==> src/rtl/output_signature_monitor_if.sv <==
// -----------------------------------------------------------------------------
// output_signature_monitor_if
// Bundles the control, sample and result signals of output_signature_monitor.
//   master : the environment side (drives start/clear/sample_valid/y_in/ack,
//            observes busy/sig/sig_valid/event_count/alarm)
//   slave  : the monitor side (the reverse directions)
// Signals:
//   start        single-cycle request to open a window
//   clear        synchronous abort to IDLE
//   sample_valid y_in is valid this cycle
//   y_in[19:0]   observed FSM outputs, bit i-1 carries y_i
//   ack          consumer acknowledges the completed signature
//   busy         window is collecting
//   sig[19:0]    MISR signature
//   sig_valid    signature complete, waiting for ack
//   event_count  event samples seen in the current or last window
//   alarm        event threshold reached in the current or last window
// -----------------------------------------------------------------------------
interface output_signature_monitor_if;
    logic        start;
    logic        clear;
    logic        sample_valid;
    logic [19:0] y_in;
    logic        ack;
    logic        busy;
    logic [19:0] sig;
    logic        sig_valid;
    logic [7:0]  event_count;
    logic        alarm;

    modport master (
        output start, clear, sample_valid, y_in, ack,
        input  busy, sig, sig_valid, event_count, alarm
    );

    modport slave (
        input  start, clear, sample_valid, y_in, ack,
        output busy, sig, sig_valid, event_count, alarm
    );
endinterface

==> src/rtl/output_signature_monitor.sv <==
// -----------------------------------------------------------------------------
// output_signature_monitor
// Compresses WIN valid samples of an upstream FSM's output vector into a
// 20-bit MISR signature and optionally counts "event" samples selected by
// EVT_MASK, raising a sticky alarm once ALARM_TH events are seen in a window.
//
// Ports:
//   clk  rising-edge clock
//   rst  asynchronous, active-high reset
//   bus  output_signature_monitor_if.slave (see interface for signal list)
//
// Parameters:
//   WIN      valid samples per window (1..65535)
//   SEED     MISR value loaded at window start and on reset
//   EVT_MASK y_in bits that mark a sample as an event
//   ALARM_TH event count at which alarm asserts (1..255)
//
// Configuration macro:
//   MON_ALARM_EN  defined   -> event counter and alarm are built
//                 undefined -> event_count = 0, alarm = 0, no event flops
// -----------------------------------------------------------------------------
module output_signature_monitor #(
    parameter int unsigned WIN      = 64,
    parameter logic [19:0] SEED     = 20'h00000,
    parameter logic [19:0] EVT_MASK = 20'h00008,
    parameter int unsigned ALARM_TH = 5
) (
    input logic                         clk,
    input logic                         rst,
    output_signature_monitor_if.slave   bus
);

    typedef enum logic [1:0] {
        IDLE    = 2'd0,
        COLLECT = 2'd1,
        DONE    = 2'd2
    } state_t;

    localparam logic [15:0] WIN_LAST = 16'(WIN - 1);

    state_t      state_q;
    state_t      state_d;
    logic [19:0] sig_q;
    logic [15:0] sample_cnt_q;
    logic        busy;
    logic        sig_valid;

    // clear overrides everything, so neither a window start nor a sample is
    // honoured in a cycle where clear is high.
    logic window_start;
    logic sample_fire;
    logic last_sample;

    assign window_start = (state_q == IDLE)    && bus.start        && !bus.clear;
    assign sample_fire  = (state_q == COLLECT) && bus.sample_valid && !bus.clear;
    assign last_sample  = sample_fire && (sample_cnt_q == WIN_LAST);

    // Feedback taps 19 and 16 enter at bit 0; every other bit shifts up.
    logic [19:0] misr_next;
    assign misr_next = {sig_q[18:0], sig_q[19] ^ sig_q[16]} ^ bus.y_in;

    // ------------------------------------------------------------------ FSM
    // NOTE: sequential state uses non-blocking (<=) so all flops sample the
    // pre-edge values regardless of statement order.
    always_ff @(posedge clk or posedge rst) begin
        if (rst) begin
            state_q <= IDLE;
        end else begin
            state_q <= state_d;
        end
    end

    // NOTE: every output of this block gets a default first, so no path can
    // leave a signal unassigned and infer a latch.
    always_comb begin
        state_d   = state_q;
        busy      = 1'b0;
        sig_valid = 1'b0;
        case (state_q)
            IDLE: begin
                if (bus.start) state_d = COLLECT;
            end
            COLLECT: begin
                busy = 1'b1;
                if (last_sample) state_d = DONE;
            end
            DONE: begin
                sig_valid = 1'b1;
                // A concurrent start is simply not looked at here.
                if (bus.ack) state_d = IDLE;
            end
            default: state_d = IDLE;
        endcase
        if (bus.clear) state_d = IDLE;
    end

    // ------------------------------------------------------------- datapath
    // sig holds through clear, IDLE and DONE; it only moves on a window
    // start (reload) or an accepted sample.
    always_ff @(posedge clk or posedge rst) begin
        if (rst) begin
            sig_q <= SEED;
        end else if (window_start) begin
            sig_q <= SEED;
        end else if (sample_fire) begin
            sig_q <= misr_next;
        end
    end

    // Counts up to WIN at most, which fits 16 bits for every legal WIN.
    always_ff @(posedge clk or posedge rst) begin
        if (rst) begin
            sample_cnt_q <= 16'd0;
        end else if (window_start) begin
            sample_cnt_q <= 16'd0;
        end else if (sample_fire) begin
            sample_cnt_q <= sample_cnt_q + 16'd1;
        end
    end

`ifdef MON_ALARM_EN
    localparam logic [7:0] ALARM_LEVEL = 8'(ALARM_TH);

    logic [7:0] event_cnt_q;
    logic       alarm_q;
    logic       evt_hit;

    assign evt_hit = sample_fire && ((bus.y_in & EVT_MASK) != 20'h00000);

    always_ff @(posedge clk or posedge rst) begin
        if (rst) begin
            event_cnt_q <= 8'd0;
            alarm_q     <= 1'b0;
        end else if (bus.clear || window_start) begin
            event_cnt_q <= 8'd0;
            alarm_q     <= 1'b0;
        end else if (evt_hit && (event_cnt_q != 8'hFF)) begin
            event_cnt_q <= event_cnt_q + 8'd1;
            // Sticky: set on the crossing edge, only cleared by start/clear/rst.
            if (event_cnt_q + 8'd1 == ALARM_LEVEL) alarm_q <= 1'b1;
        end
    end

    assign bus.event_count = event_cnt_q;
    assign bus.alarm       = alarm_q;
`else
    // Event logic is compiled out; keep the parameters referenced.
    logic unused_evt_cfg;
    assign unused_evt_cfg  = ^{EVT_MASK, 8'(ALARM_TH)};
    assign bus.event_count = 8'h00;
    assign bus.alarm       = 1'b0;
`endif

    assign bus.busy      = busy;
    assign bus.sig_valid = sig_valid;
    assign bus.sig       = sig_q;

endmodule

==> src/flat_wrapper.sv <==
// flat-port wrapper written by rule: the top's interface ports become plain ports
module output_signature_monitor_flat 
#(
    parameter int unsigned WIN      = 64,
    parameter logic [19:0] SEED     = 20'h00000,
    parameter logic [19:0] EVT_MASK = 20'h00008,
    parameter int unsigned ALARM_TH = 5
)
  (clk, rst, bus_start, bus_clear, bus_sample_valid, bus_y_in, bus_ack, bus_busy, bus_sig, bus_sig_valid, bus_event_count, bus_alarm);
  output_signature_monitor_if bus_i ();
  input logic clk;
  input logic rst;
  input wire logic [$bits(bus_i.start)-1:0] bus_start;
  input wire logic [$bits(bus_i.clear)-1:0] bus_clear;
  input wire logic [$bits(bus_i.sample_valid)-1:0] bus_sample_valid;
  input wire logic [$bits(bus_i.y_in)-1:0] bus_y_in;
  input wire logic [$bits(bus_i.ack)-1:0] bus_ack;
  output wire logic [$bits(bus_i.busy)-1:0] bus_busy;
  output wire logic [$bits(bus_i.sig)-1:0] bus_sig;
  output wire logic [$bits(bus_i.sig_valid)-1:0] bus_sig_valid;
  output wire logic [$bits(bus_i.event_count)-1:0] bus_event_count;
  output wire logic [$bits(bus_i.alarm)-1:0] bus_alarm;
  assign bus_i.start = bus_start;
  assign bus_i.clear = bus_clear;
  assign bus_i.sample_valid = bus_sample_valid;
  assign bus_i.y_in = bus_y_in;
  assign bus_i.ack = bus_ack;
  assign bus_busy = bus_i.busy;
  assign bus_sig = bus_i.sig;
  assign bus_sig_valid = bus_i.sig_valid;
  assign bus_event_count = bus_i.event_count;
  assign bus_alarm = bus_i.alarm;
  output_signature_monitor #(.WIN(WIN), .SEED(SEED), .EVT_MASK(EVT_MASK), .ALARM_TH(ALARM_TH)) u_core (.clk(clk), .rst(rst), .bus(bus_i));
endmodule
==> config.mk <==
export PLATFORM = ihp-sg13g2
export DESIGN_NAME = output_signature_monitor_flat
export DESIGN_NICKNAME = d
export VERILOG_FILES = /design/src/rtl/output_signature_monitor_if.sv /design/src/rtl/output_signature_monitor.sv /design/src/flat_wrapper.sv
export SDC_FILE = /design/constraint.sdc
export NUM_CORES = 1
export LEC_CHECK = 0
export BUFFER_PORTS_ARGS = -buffer_cell sg13g2_buf_2
export CAP_MARGIN = 20
export CORE_ASPECT_RATIO = 1.4
export CORE_UTILIZATION = 55
export CTS_BUF_LIST = sg13g2_buf_4 sg13g2_buf_8
export DETAILED_ROUTE_END_ITERATION = 10
export PLACE_DENSITY = 0.83
export SLEW_MARGIN = 20
export SYNTH_ARGS = -nofsm -noshare
export SYNTH_HDL_FRONTEND = slang
export SYNTH_SLANG_ARGS = --single-unit
export TNS_END_PERCENT = 30
==> constraint.sdc <==
create_clock -name clk -period 2.3 [get_ports clk]
set_input_delay 0.23 -clock clk [delete_from_list [all_inputs] [get_ports clk]]
set_output_delay 0.23 -clock clk [all_outputs]
set_load 0.1 [all_outputs]
==> ihp-sg13g2_excerpts/config.mk <==
# Some lines of ihp-sg13g2/config.mk
# The design's config.mk overrides what is set with ?=.
export DONT_USE_CELLS += \
sg13g2_lgcp_1 \
sg13g2_sighold \
sg13g2_slgcp_1 \
sg13g2_dfrbp_2
export IO_PLACER_V ?= Metal2
export IO_PLACER_H ?= Metal3
export MIN_ROUTING_LAYER    ?= Metal2
export MAX_ROUTING_LAYER    ?= Metal5
==> ihp-sg13g2_excerpts/tech.lef <==
# Some lines of ihp-sg13g2/lef/sg13g2_tech.lef
LAYER Metal1
  TYPE ROUTING ;
  DIRECTION HORIZONTAL ;
  PITCH 0.42 ;
  WIDTH 0.16 ;
END Metal1
LAYER Metal2
  TYPE ROUTING ;
  DIRECTION VERTICAL ;
  PITCH 0.48 ;
  WIDTH 0.20 ;
END Metal2
LAYER Metal3
  TYPE ROUTING ;
  DIRECTION HORIZONTAL ;
  PITCH 0.42 ;
  WIDTH 0.20 ;
END Metal3
LAYER Metal4
  TYPE ROUTING ;
  DIRECTION VERTICAL ;
  PITCH 0.48 ;
  WIDTH 0.20 ;
END Metal4
LAYER Metal5
  TYPE ROUTING ;
  DIRECTION HORIZONTAL ;
  PITCH 0.42 ;
  WIDTH 0.20 ;
END Metal5
# Some lines of ihp-sg13g2/lef/sg13g2_stdcell.lef
SITE CoreSite
  CLASS CORE ;
  SIZE 0.48 BY 3.78 ;
END CoreSite
==> ihp-sg13g2_excerpts/setRC.tcl <==
# Some lines of ihp-sg13g2/setRC.tcl
# kohm/um and pF/um, for estimates until the routed wires are extracted.
set_layer_rc -layer Metal2 -resistance 2.53519E-03 -capacitance 1.69121E-04
set_layer_rc -layer Metal3 -resistance 1.54329E-03 -capacitance 1.82832E-04
set_layer_rc -layer Metal4 -resistance 6.31424E-04 -capacitance 1.66454E-04
set_layer_rc -layer Metal5 -resistance 6.84051E-04 -capacitance 8.57431E-05
set_wire_rc -signal -resistance 2.07259E-03 -capacitance 1.73072E-04
set_wire_rc -clock -resistance 2.48603E-03 -capacitance 1.44812E-04
==> ihp-sg13g2_excerpts/cells.lib <==
/* Parts of the Liberty data used for synthesis and timing (excerpt, values as in the source).
   Cells: for some kinds of gate, the type with the most total area after synthesis (run 1). It also
   covers part of the worst setup path after synthesis (run 1). Some of that path's arcs have their
   delay table, with only the index points near the path's slews and loads. Further tables are
   examples, with their first few index points only. Everything else is left out. */
/* ihp-sg13g2/lib/sg13g2_stdcell_typ_1p20V_25C.lib */
library (sg13g2_stdcell_typ_1p20V_25C) {
  delay_model : table_lookup;
  capacitive_load_unit (1,pf);
  leakage_power_unit : "1pW";
  time_unit : "1ns";
  voltage_unit : "1V";
  input_threshold_pct_fall : 50;
  input_threshold_pct_rise : 50;
  nom_temperature : 25;
  nom_voltage : 1.2;
  output_threshold_pct_fall : 50;
  output_threshold_pct_rise : 50;
  slew_lower_threshold_pct_fall : 20;
  slew_lower_threshold_pct_rise : 20;
  slew_upper_threshold_pct_fall : 80;
  slew_upper_threshold_pct_rise : 80;
  operating_conditions (sg13g2_stdcell_typ_1p20V_25C) {
    process : 1;
    temperature : 25;
    voltage : 1.2;
  }
  power_lut_template (POWER_7x7ds1) {
    variable_1 : input_transition_time;
    variable_2 : total_output_net_capacitance;
  }
  lu_table_template (TIMING_DELAY_7x7ds1) {
    variable_1 : input_net_transition;
    variable_2 : total_output_net_capacitance;
  }
  power_lut_template (passive_POWER_7x1ds1) {
    variable_1 : input_transition_time;
  }
  cell (sg13g2_buf_1) {
    area : 7.2576;
    pin (X) {
      direction : "output";
      function : "A";
      timing () {
        related_pin : "A";
        timing_sense : positive_unate;
        timing_type : combinational;
        cell_rise (TIMING_DELAY_7x7ds1) {
          index_1 ("0.0186, 0.0966");
          index_2 ("0.0234, 0.039, 0.0648");
          values ( \
            "0.115315, 0.158891, 0.230819", \
            "0.149228, 0.192875, 0.26469" \
          );
        }
      }
    }
    pin (A) {
      direction : "input";
      capacitance : 0.00226339;
    }
  }
  cell (sg13g2_dfrbpq_1) {
    area : 48.9888;
    cell_leakage_power : 510.516;
    pin (Q) {
      direction : "output";
      function : "IQ";
      timing () {
        related_pin : "CLK";
        timing_sense : non_unate;
        timing_type : rising_edge;
        cell_rise (TIMING_DELAY_7x7ds1) {
          index_1 ("0.0186, 0.0966");
          index_2 ("0.001, 0.0234");
          values ( \
            "0.156312, 0.221556", \
            "0.193883, 0.259702" \
          );
        }
      }
    }
    pin (CLK) {
      direction : "input";
      capacitance : 0.00276968;
      internal_power () {
        rise_power (passive_POWER_7x1ds1) {
          index_1 ("0.0186, 0.0966");
          values ( \
            "0.0110468, 0.0106605" \
          );
        }
      }
    }
    pin (D) {
      direction : "input";
      capacitance : 0.00141962;
    }
    pin (RESET_B) {
      direction : "input";
      capacitance : 0.00508666;
    }
    ff (IQ,IQN) {
      clear : "RESET_B'";
      clocked_on : "CLK";
      next_state : "D";
    }
  }
  cell (sg13g2_nand3_1) {
    area : 9.072;
    cell_leakage_power : 87.1848;
    pin (Y) {
      direction : "output";
      function : "!(A*B*C)";
    }
    pin (A) {
      direction : "input";
      capacitance : 0.00287977;
    }
    pin (B) {
      direction : "input";
      capacitance : 0.00300949;
    }
    pin (C) {
      direction : "input";
      capacitance : 0.00297917;
    }
  }
  cell (sg13g2_nor2b_1) {
    area : 9.072;
    pin (Y) {
      direction : "output";
      function : "!(A+!B_N)";
      timing () {
        related_pin : "B_N";
        timing_sense : positive_unate;
        timing_type : combinational;
        cell_rise (TIMING_DELAY_7x7ds1) {
          index_1 ("0.0186, 0.0966, 0.174");
          index_2 ("0.0648, 0.108");
          values ( \
            "0.441362, 0.689935", \
            "0.475574, 0.724119", \
            "0.49739, 0.746092" \
          );
        }
      }
    }
    pin (A) {
      direction : "input";
      capacitance : 0.00292348;
    }
    pin (B_N) {
      direction : "input";
      capacitance : 0.00226593;
    }
  }
  cell (sg13g2_o21ai_1) {
    area : 9.072;
    cell_leakage_power : 126.64;
    pin (Y) {
      direction : "output";
      function : "!((A1+A2)*B1)";
    }
    pin (A1) {
      direction : "input";
      capacitance : 0.00337155;
    }
    pin (A2) {
      direction : "input";
      capacitance : 0.0033406;
    }
    pin (B1) {
      direction : "input";
      capacitance : 0.00320963;
    }
  }
  cell (sg13g2_xnor2_1) {
    area : 14.5152;
    cell_leakage_power : 194.767;
    pin (Y) {
      direction : "output";
      function : "!(A^B)";
      internal_power () {
        related_pin : "B";
        rise_power (POWER_7x7ds1) {
          index_1 ("0.0186, 0.0966");
          index_2 ("0.001, 0.0234, 0.039");
          values ( \
            "0.00795466, 0.0079216, 0.00774113", \
            "0.00761747, 0.00777512, 0.00773681" \
          );
        }
      }
    }
    pin (A) {
      direction : "input";
      capacitance : 0.00562179;
    }
    pin (B) {
      direction : "input";
      capacitance : 0.00508831;
    }
  }
}
# Use of the excerpt's cells after synthesis (run 1)
[synth_cell_usage] cell_type="dfrbpq_1" count=38 area_um2=1861.6
[synth_cell_usage] cell_type="xnor2_1" count=22 area_um2=319.3
[synth_cell_usage] cell_type="nand3_1" count=27 area_um2=244.9
[synth_cell_usage] cell_type="o21ai_1" count=27 area_um2=244.9
[synth_cell_usage] cell_type="buf_1" count=14 area_um2=101.6
[synth_cell_usage] cell_type="nor2b_1" count=1 area_um2=9.1
[synth_cell_usage] cell_type="other types (23)" count=85 area_um2=899.9
[synth_cell_usage] cell_type="all cells" count=214 area_um2=3681.4

# Cell delays on the worst setup path before layout (run 1)
# OpenSTA, ideal clock, no wires.
[synth_path_start] kind="register -> output" launch_clk_at_ns=0.0000
[synth_path_arcs] cell_type="dfrbpq_1" pins="CLK->Q" edge_in_out="rise->rise" input_slew_ns=0.0000 fanout=5 output_load_pF=0.0182 arc_delay_ns=0.1975
[synth_path_arcs] cell_type="buf_1" pins="A->X" edge_in_out="rise->rise" input_slew_ns=0.0834 fanout=10 output_load_pF=0.0292 arc_delay_ns=0.1596
[synth_path_arcs] cell_type="nor2b_1" pins="B_N->Y" edge_in_out="rise->rise" input_slew_ns=0.1271 fanout=1 output_load_pF=0.1000 arc_delay_ns=0.6867
[synth_capture] arrival_ns=1.0438 required_ns=2.0700 slack_ns=1.0262

==> results of run 1 <==
-- worst paths after layout --
kind,from,end,slack [ns],depth (start not counted)
min in group asynchronous,rst,u_core.bus.sig[11]$_DFFE_PP0P_,0.31,2
min,bus_y_in[13],u_core.bus.sig[13]$_DFFE_PP0P_,0.21,3
max reg2reg,u_core.sample_cnt_q[2]$_DFFE_PP0P_,u_core.sample_cnt_q[15]$_DFFE_PP0P_,0.89,5
max,u_core.sample_cnt_q[2]$_DFFE_PP0P_,u_core.sample_cnt_q[15]$_DFFE_PP0P_,0.89,5
max in group asynchronous,rst,u_core.bus.sig[0]$_DFFE_PP0P_,1.35,5
min reg2reg,u_core.sample_cnt_q[9]$_DFFE_PP0P_,u_core.sample_cnt_q[9]$_DFFE_PP0P_,0.31,2
-- cell usage in the layout, fill, tap and decap left out --
master,instances
a21oi_1,6
a21oi_2,1
and2_1,4
and3_1,2
and4_1,2
buf_1,21
buf_2,47
buf_4,9
dfrbpq_1,38
inv_1,13
mux2_1,9
nand2_1,5
nand3_1,27
nand3b_1,2
nand4_1,3
nor2_1,13
nor2_2,1
nor2b_1,1
nor3_1,2
nor3_2,2
nor4_1,6
nor4_2,1
o21ai_1,27
or3_1,2
or3_2,1
or4_1,2
tielo,9
xnor2_1,22
xor2_1,2
-- stage by stage --
step / cells / area [um^2]
5_1_grt: 280 / 4280
4_1_cts: 280 / 4280
2_1_floorplan: 222 / 3740
6_report: 280 / 4280
3_3_place_gp: 269 / 4140
3_5_place_dp: 269 / 4140
-- state kept, by name, summed over array words and instances, names as in the netlist --
name and cells:
u_core.bus.sig 20, u_core.state_q 2, u_core.sample_cnt_q 16
-- per-layer routing --
metal	up-vias	global-route usage (%)	wire length, um
Metal5	-	0	0
Metal2	742	18.7	3680
Metal1	885	-	-
Metal4	0	0	72
Metal3	20	9.93	2760
-- kinds of logic (layout without fill, tap and decap cells) --
logic type / Yosys count / count (layout)
compound gates: 34 / 34
xor+xnor: 24 / 24
buf+inv: 32 / 90
flops: 38 / 38
mux: 9 / 9
other cells: 1 / 9
simple gates: 76 / 76
-- power groups by stage --
stage / clock [mW] / sequential, mW / combinational (mW)
final: 0.290 / 1.01 / 0.371
after detailed placement: 0 / 1.02 / 0.372
after global routing: 0.322 / 1.01 / 0.389
after floorplan: 0 / 1.19 / 0.121
after global placement: 0 / 1.02 / 0.369
after CTS: 0.294 / 1.01 / 0.374
-- final cells by class --
cell class	instances	area (um^2)	area share, %
clock buffers	9	131	3.05
clock inverters	2	10.9	0.254
inverters	11	59.9	1.40
multi-input cells	143	1580	36.8
flip-flops and latches	38	1860	43.5
tie cells	9	65.3	1.52
repair buffers	68	579	13.5
-- tightest hold or removal path: stages --
cell     delay, ns
buf_2         0.05
xnor2_1       0.07
o21ai_1       0.05
==> impl_metrics.ini, run 1 <==
[worst_setup_path]
critPathTopFamily = simple AND/OR/NAND/NOR gates
worst_ep_arrival_time_ns = 1.52
crit_fanout = 8
crit_slowest_cell = nand3_1
path_cells = and4_1 > nand3_1 > buf_1 > nor4_1 > mux2_1
slowest_delay_ns = 0.27
cp.required_ns = 2.41
cp-end-kind = flip-flop
path_class = flip-flop to flip-flop
cp-start-kind = flip-flop
worst-path-buf-inv = 1

[sta]
finalClockSkew_ns = 0.00218
rsz0062_at_grt = no
slew_headroom_pct = 87.1
max_freq_mhz = 711
final_hold_viol_count = 0
period_share_pct = 61.1
fin_hold_ws_ns = 0.209
worst_pin_slew_ns = 0.324
fin_crit_ns = 1.41
setup_tns_ns = 0
drv_fanout = 0
drv_slew = 0
setup_slack_ns = 0.894
setup_violations = 0

[placement]
place_ws_ns = 0.859
dpl.hpwl_mm = 5.16
gp_congestion = 0.481
numPortBuffers = 47

[clock_tree]
clk_latency_ns = 0.22
htree_levels = 3
cts_made_buffers = 9
cts_root_buffer = buf_4
path_clk_slew_ns = 0.04
cts_tree = built
cts_setup_buffers = 0
clock_path_buffers = 2
cts_hold_buf = 0
ctsResizeCount = 0
clock-sinks = 38

[detailed_routing]
vias_per_cell = 5.88
drtIter0Drc = 68
drc_errors = 0
firstDrtPassIters = 4
dr_total_vias = 1647
wl_per_cell_um = 23.3
antenna_left = 0
wirelength_mm = 6.51

[layout]
fill_cells = 340
fin_nets = 306
area_growth_pct = 16.4
layout-drive-gt1-share_pct = 22.1
antenna_cells = 0
finish.utilization_pct = 66.0

[global_route]
grt_start_max_net_pins = 9
antenna_found_initial = 0
grt_pass1_wl_mm = 10.4
grt_overflow_total = 0
grt_usage_pct = 6.89
grt_pass1_vias = 1701

[synthesis]
synthCells = 214
yosysSeqAreaShare_pct = 50.6
avgSynthCellArea_um2 = 17.2
synth_comb_area_leader = simple AND/OR/NAND/NOR gates
yosysTopAreaCellShare_pct = 50.6
synth_seq_cells = 38
ys_warn_count = 1
yosys.area_share.simple_pct = 20.4
synth_ff_type = dfrbpq_1
synth_cell_types = 29
synth_compound_area_share_pct = 8.53
syn-cell-area_um2 = 3680
synth_common_cells = 38 x dfrbpq_1, 27 x nand3_1, 27 x o21ai_1, 22 x xnor2_1, 14 x buf_1
ys_top_cells_by_area = dfrbpq_1 51%, xnor2_1 8.7%, nand3_1 6.7%, o21ai_1 6.7%, mux2_1 4.4%
synth_xor_area_share_pct = 9.46
synthMuxAreaShare_pct = 4.44
yosys.cell_count.top_type = dfrbpq_1
yosysTopAreaCell = dfrbpq_1

[power_and_ir_drop]
power.share.clock_pct = 17.4
combPwrFrac_pct = 22.2
ir_drop_mv = 1.66
pwr_density_cell_nw_per_um2 = 389
cellLeakagePower_nw = 158
p_int_mw = 1.21
sequentialPowerShare_pct = 60.4
swShare_pct = 27.7
p_switching_uw = 462
finalPower_mw = 1.67

[floorplanning]
initial_utilization_pct = 56.8
core_area_um2 = 6490
fp.dieH_um = 132
rows = 25
ioPinCount = 57
die_width_um = 104
dieArea_um2 = 13700
well_tap_count = 0

[outcome]
outcome = completed

[worst_hold_path]
min_path_type = input port to flip-flop

[run]
drv_cap = 0
(Power assumes the default switching activity.)
==> inputs of run 2 (changes only) <==
- clock period: 2.3 -> 1.36 ns (I/O delays scaled with it)
==> run 2 against run 1 <==
Compared with the run above: largest power group unchanged; critical path type unchanged; total power increased by 70%; worst setup slack got worse by 0.75 ns; global-route usage increased by 0.084 points; largest cell class unchanged.
==> impl_metrics.ini, run 2 (same netlist as run 1, synthesis figures left out) <==
[outcome]
outcome = completed

[sta]
period_share_pct = 89.5
rsz0062_at_grt = no
finalClockSkew_ns = 0.00339
slew_headroom_pct = 87.7
worst_pin_slew_ns = 0.307
setup_tns_ns = 0
fin_crit_ns = 1.22
drv_fanout = 0
max_freq_mhz = 822
final_hold_viol_count = 0
fin_hold_ws_ns = 0.114
drv_slew = 0
setup_violations = 0

[detailed_routing]
wl_metal3_mm = 2.70
drtIter0Drc = 100
dr_total_vias = 1663
wirelength_mm = 6.55
metal2_length_mm = 3.71
wl_per_cell_um = 23.1
dr_wl_metal4_um = 140
vias_per_cell = 5.86
drc_errors = 0
firstDrtPassIters = 4
antenna_left = 0

[layout]
final_cell_mix = 50 x buf_2, 38 x dfrbpq_1, 27 x nand3_1, 27 x o21ai_1, 22 x xnor2_1
layout-drive-gt1-share_pct = 23.2
largest_reg_flops = 20
multi_input_area_um2 = 1580
fill_cells = 308
area_growth_pct = 17.7
antenna_cells = 0
finalInstanceArea_um2 = 4330
mostFrequentLayoutCell = buf_2
regArea_um2 = 1860
fin_nets = 310

[placement]
gp_congestion = 0.494
numPortBuffers = 47
dpl.hpwl_mm = 5.23
place_area_um2 = 4190

[power_and_ir_drop]
finalPower_mw = 2.84
ir_drop_mv = 3.78
pwr_density_cell_nw_per_um2 = 655
cellLeakagePower_nw = 161

[worst_setup_path]
critPathLaunch = u_core.sample_cnt_q[2]$_DFFE_PP0P_
r2r_cells = 5
cp.required_ns = 1.47
worst_ep_arrival_time_ns = 1.33
rrSetupSlack_ns = 0.14
crit_fanout = 8
r2r-start = u_core.sample_cnt_q[2]$_DFFE_PP0P_
cp-end-kind = flip-flop
path_class = flip-flop to flip-flop
reg2reg_to = u_core.state_q[1]$_DFFE_PP0P_
cp-start-kind = flip-flop

[clock_tree]
clock_path_buffers = 2
clock-sinks = 38
clk_latency_ns = 0.23
cts_tree = built
cts_hold_buf = 0
ctsResizeCount = 0
cts_made_buffers = 9
path_clk_slew_ns = 0.04
cts_root_buffer = buf_4
htree_levels = 3
cts_setup_buffers = 0

[floorplanning]
ioPinCount = 57
rows = 25
die_width_um = 104
initial_utilization_pct = 56.8
core_area_um2 = 6490
fp.dieH_um = 132
dieArea_um2 = 13700
well_tap_count = 0

[global_route]
grt_start_max_net_pins = 9
grt_usage_pct = 6.97
grt_overflow_total = 0
grt_pass1_wl_mm = 10.3
grt_pass1_vias = 1636
antenna_found_initial = 0

[run]
drv_cap = 0

[worst_hold_path]
hp-start = bus_y_in[13]
holdPathStages = 3
min_path_type = input port to flip-flop
whs_endpoint = u_core.bus.sig[13]$_DFFE_PP0P_
## run 2: how the worst max path moves through the flow
stage	end	slack [ns]
floorplan	bus_busy	0.18
global placement	u_core.state_q[1]$_DFFE_PP0P_	0.19
detailed placement	u_core.state_q[1]$_DFFE_PP0P_	0.17
CTS	u_core.state_q[1]$_DFFE_PP0P_	0.15
global route	u_core.state_q[1]$_DFFE_PP0P_	0.05
finish	u_core.state_q[1]$_DFFE_PP0P_	0.14
## run 2: layer usage
metal	part of all wire, %	vias up	global-route usage, %
Metal2	57	735	19.2
Metal4	2.1	0	0
Metal1	-	895	-
Metal5	0	-	0
Metal3	41	33	9.85
## run 2: cell type report
| type | instances | area share (%) |
|---|---|---|
| Timing Repair Buffer | 72 | 14.5 |
| Tie cell | 9 | 1.51 |
| Inverter | 11 | 1.38 |
| Clock inverter | 2 | 0.251 |
| Clock buffer | 9 | 3.01 |
| Multi-Input combinational cell | 143 | 36.4 |
| Sequential cell | 38 | 42.9 |
## run 2: worst max-delay path, cell delays in order (launching register included)
cell,delay [ns]
dfrbpq_1,0.21
and4_1,0.18
nand3_1,0.23
buf_2,0.19
or4_1,0.23
a21oi_2,0.07
## run 2: power breakdown
part           internal [mW]  switching, mW  total [mW]
combinational          0.151          0.485       0.636
sequential              1.65         0.0600        1.71
clock                  0.246          0.250       0.497
total                   2.04          0.795        2.84
## run 2: metrics by stage
step	util [%]	setup slack [ns]	std cells
2_1_floorplan	-	0.180	222
3_3_place_gp	64.6	0.190	273
3_5_place_dp	64.6	0.166	273
4_1_cts	66.8	0.150	284
5_1_grt	66.8	0.0518	284
6_report	66.8	0.143	284
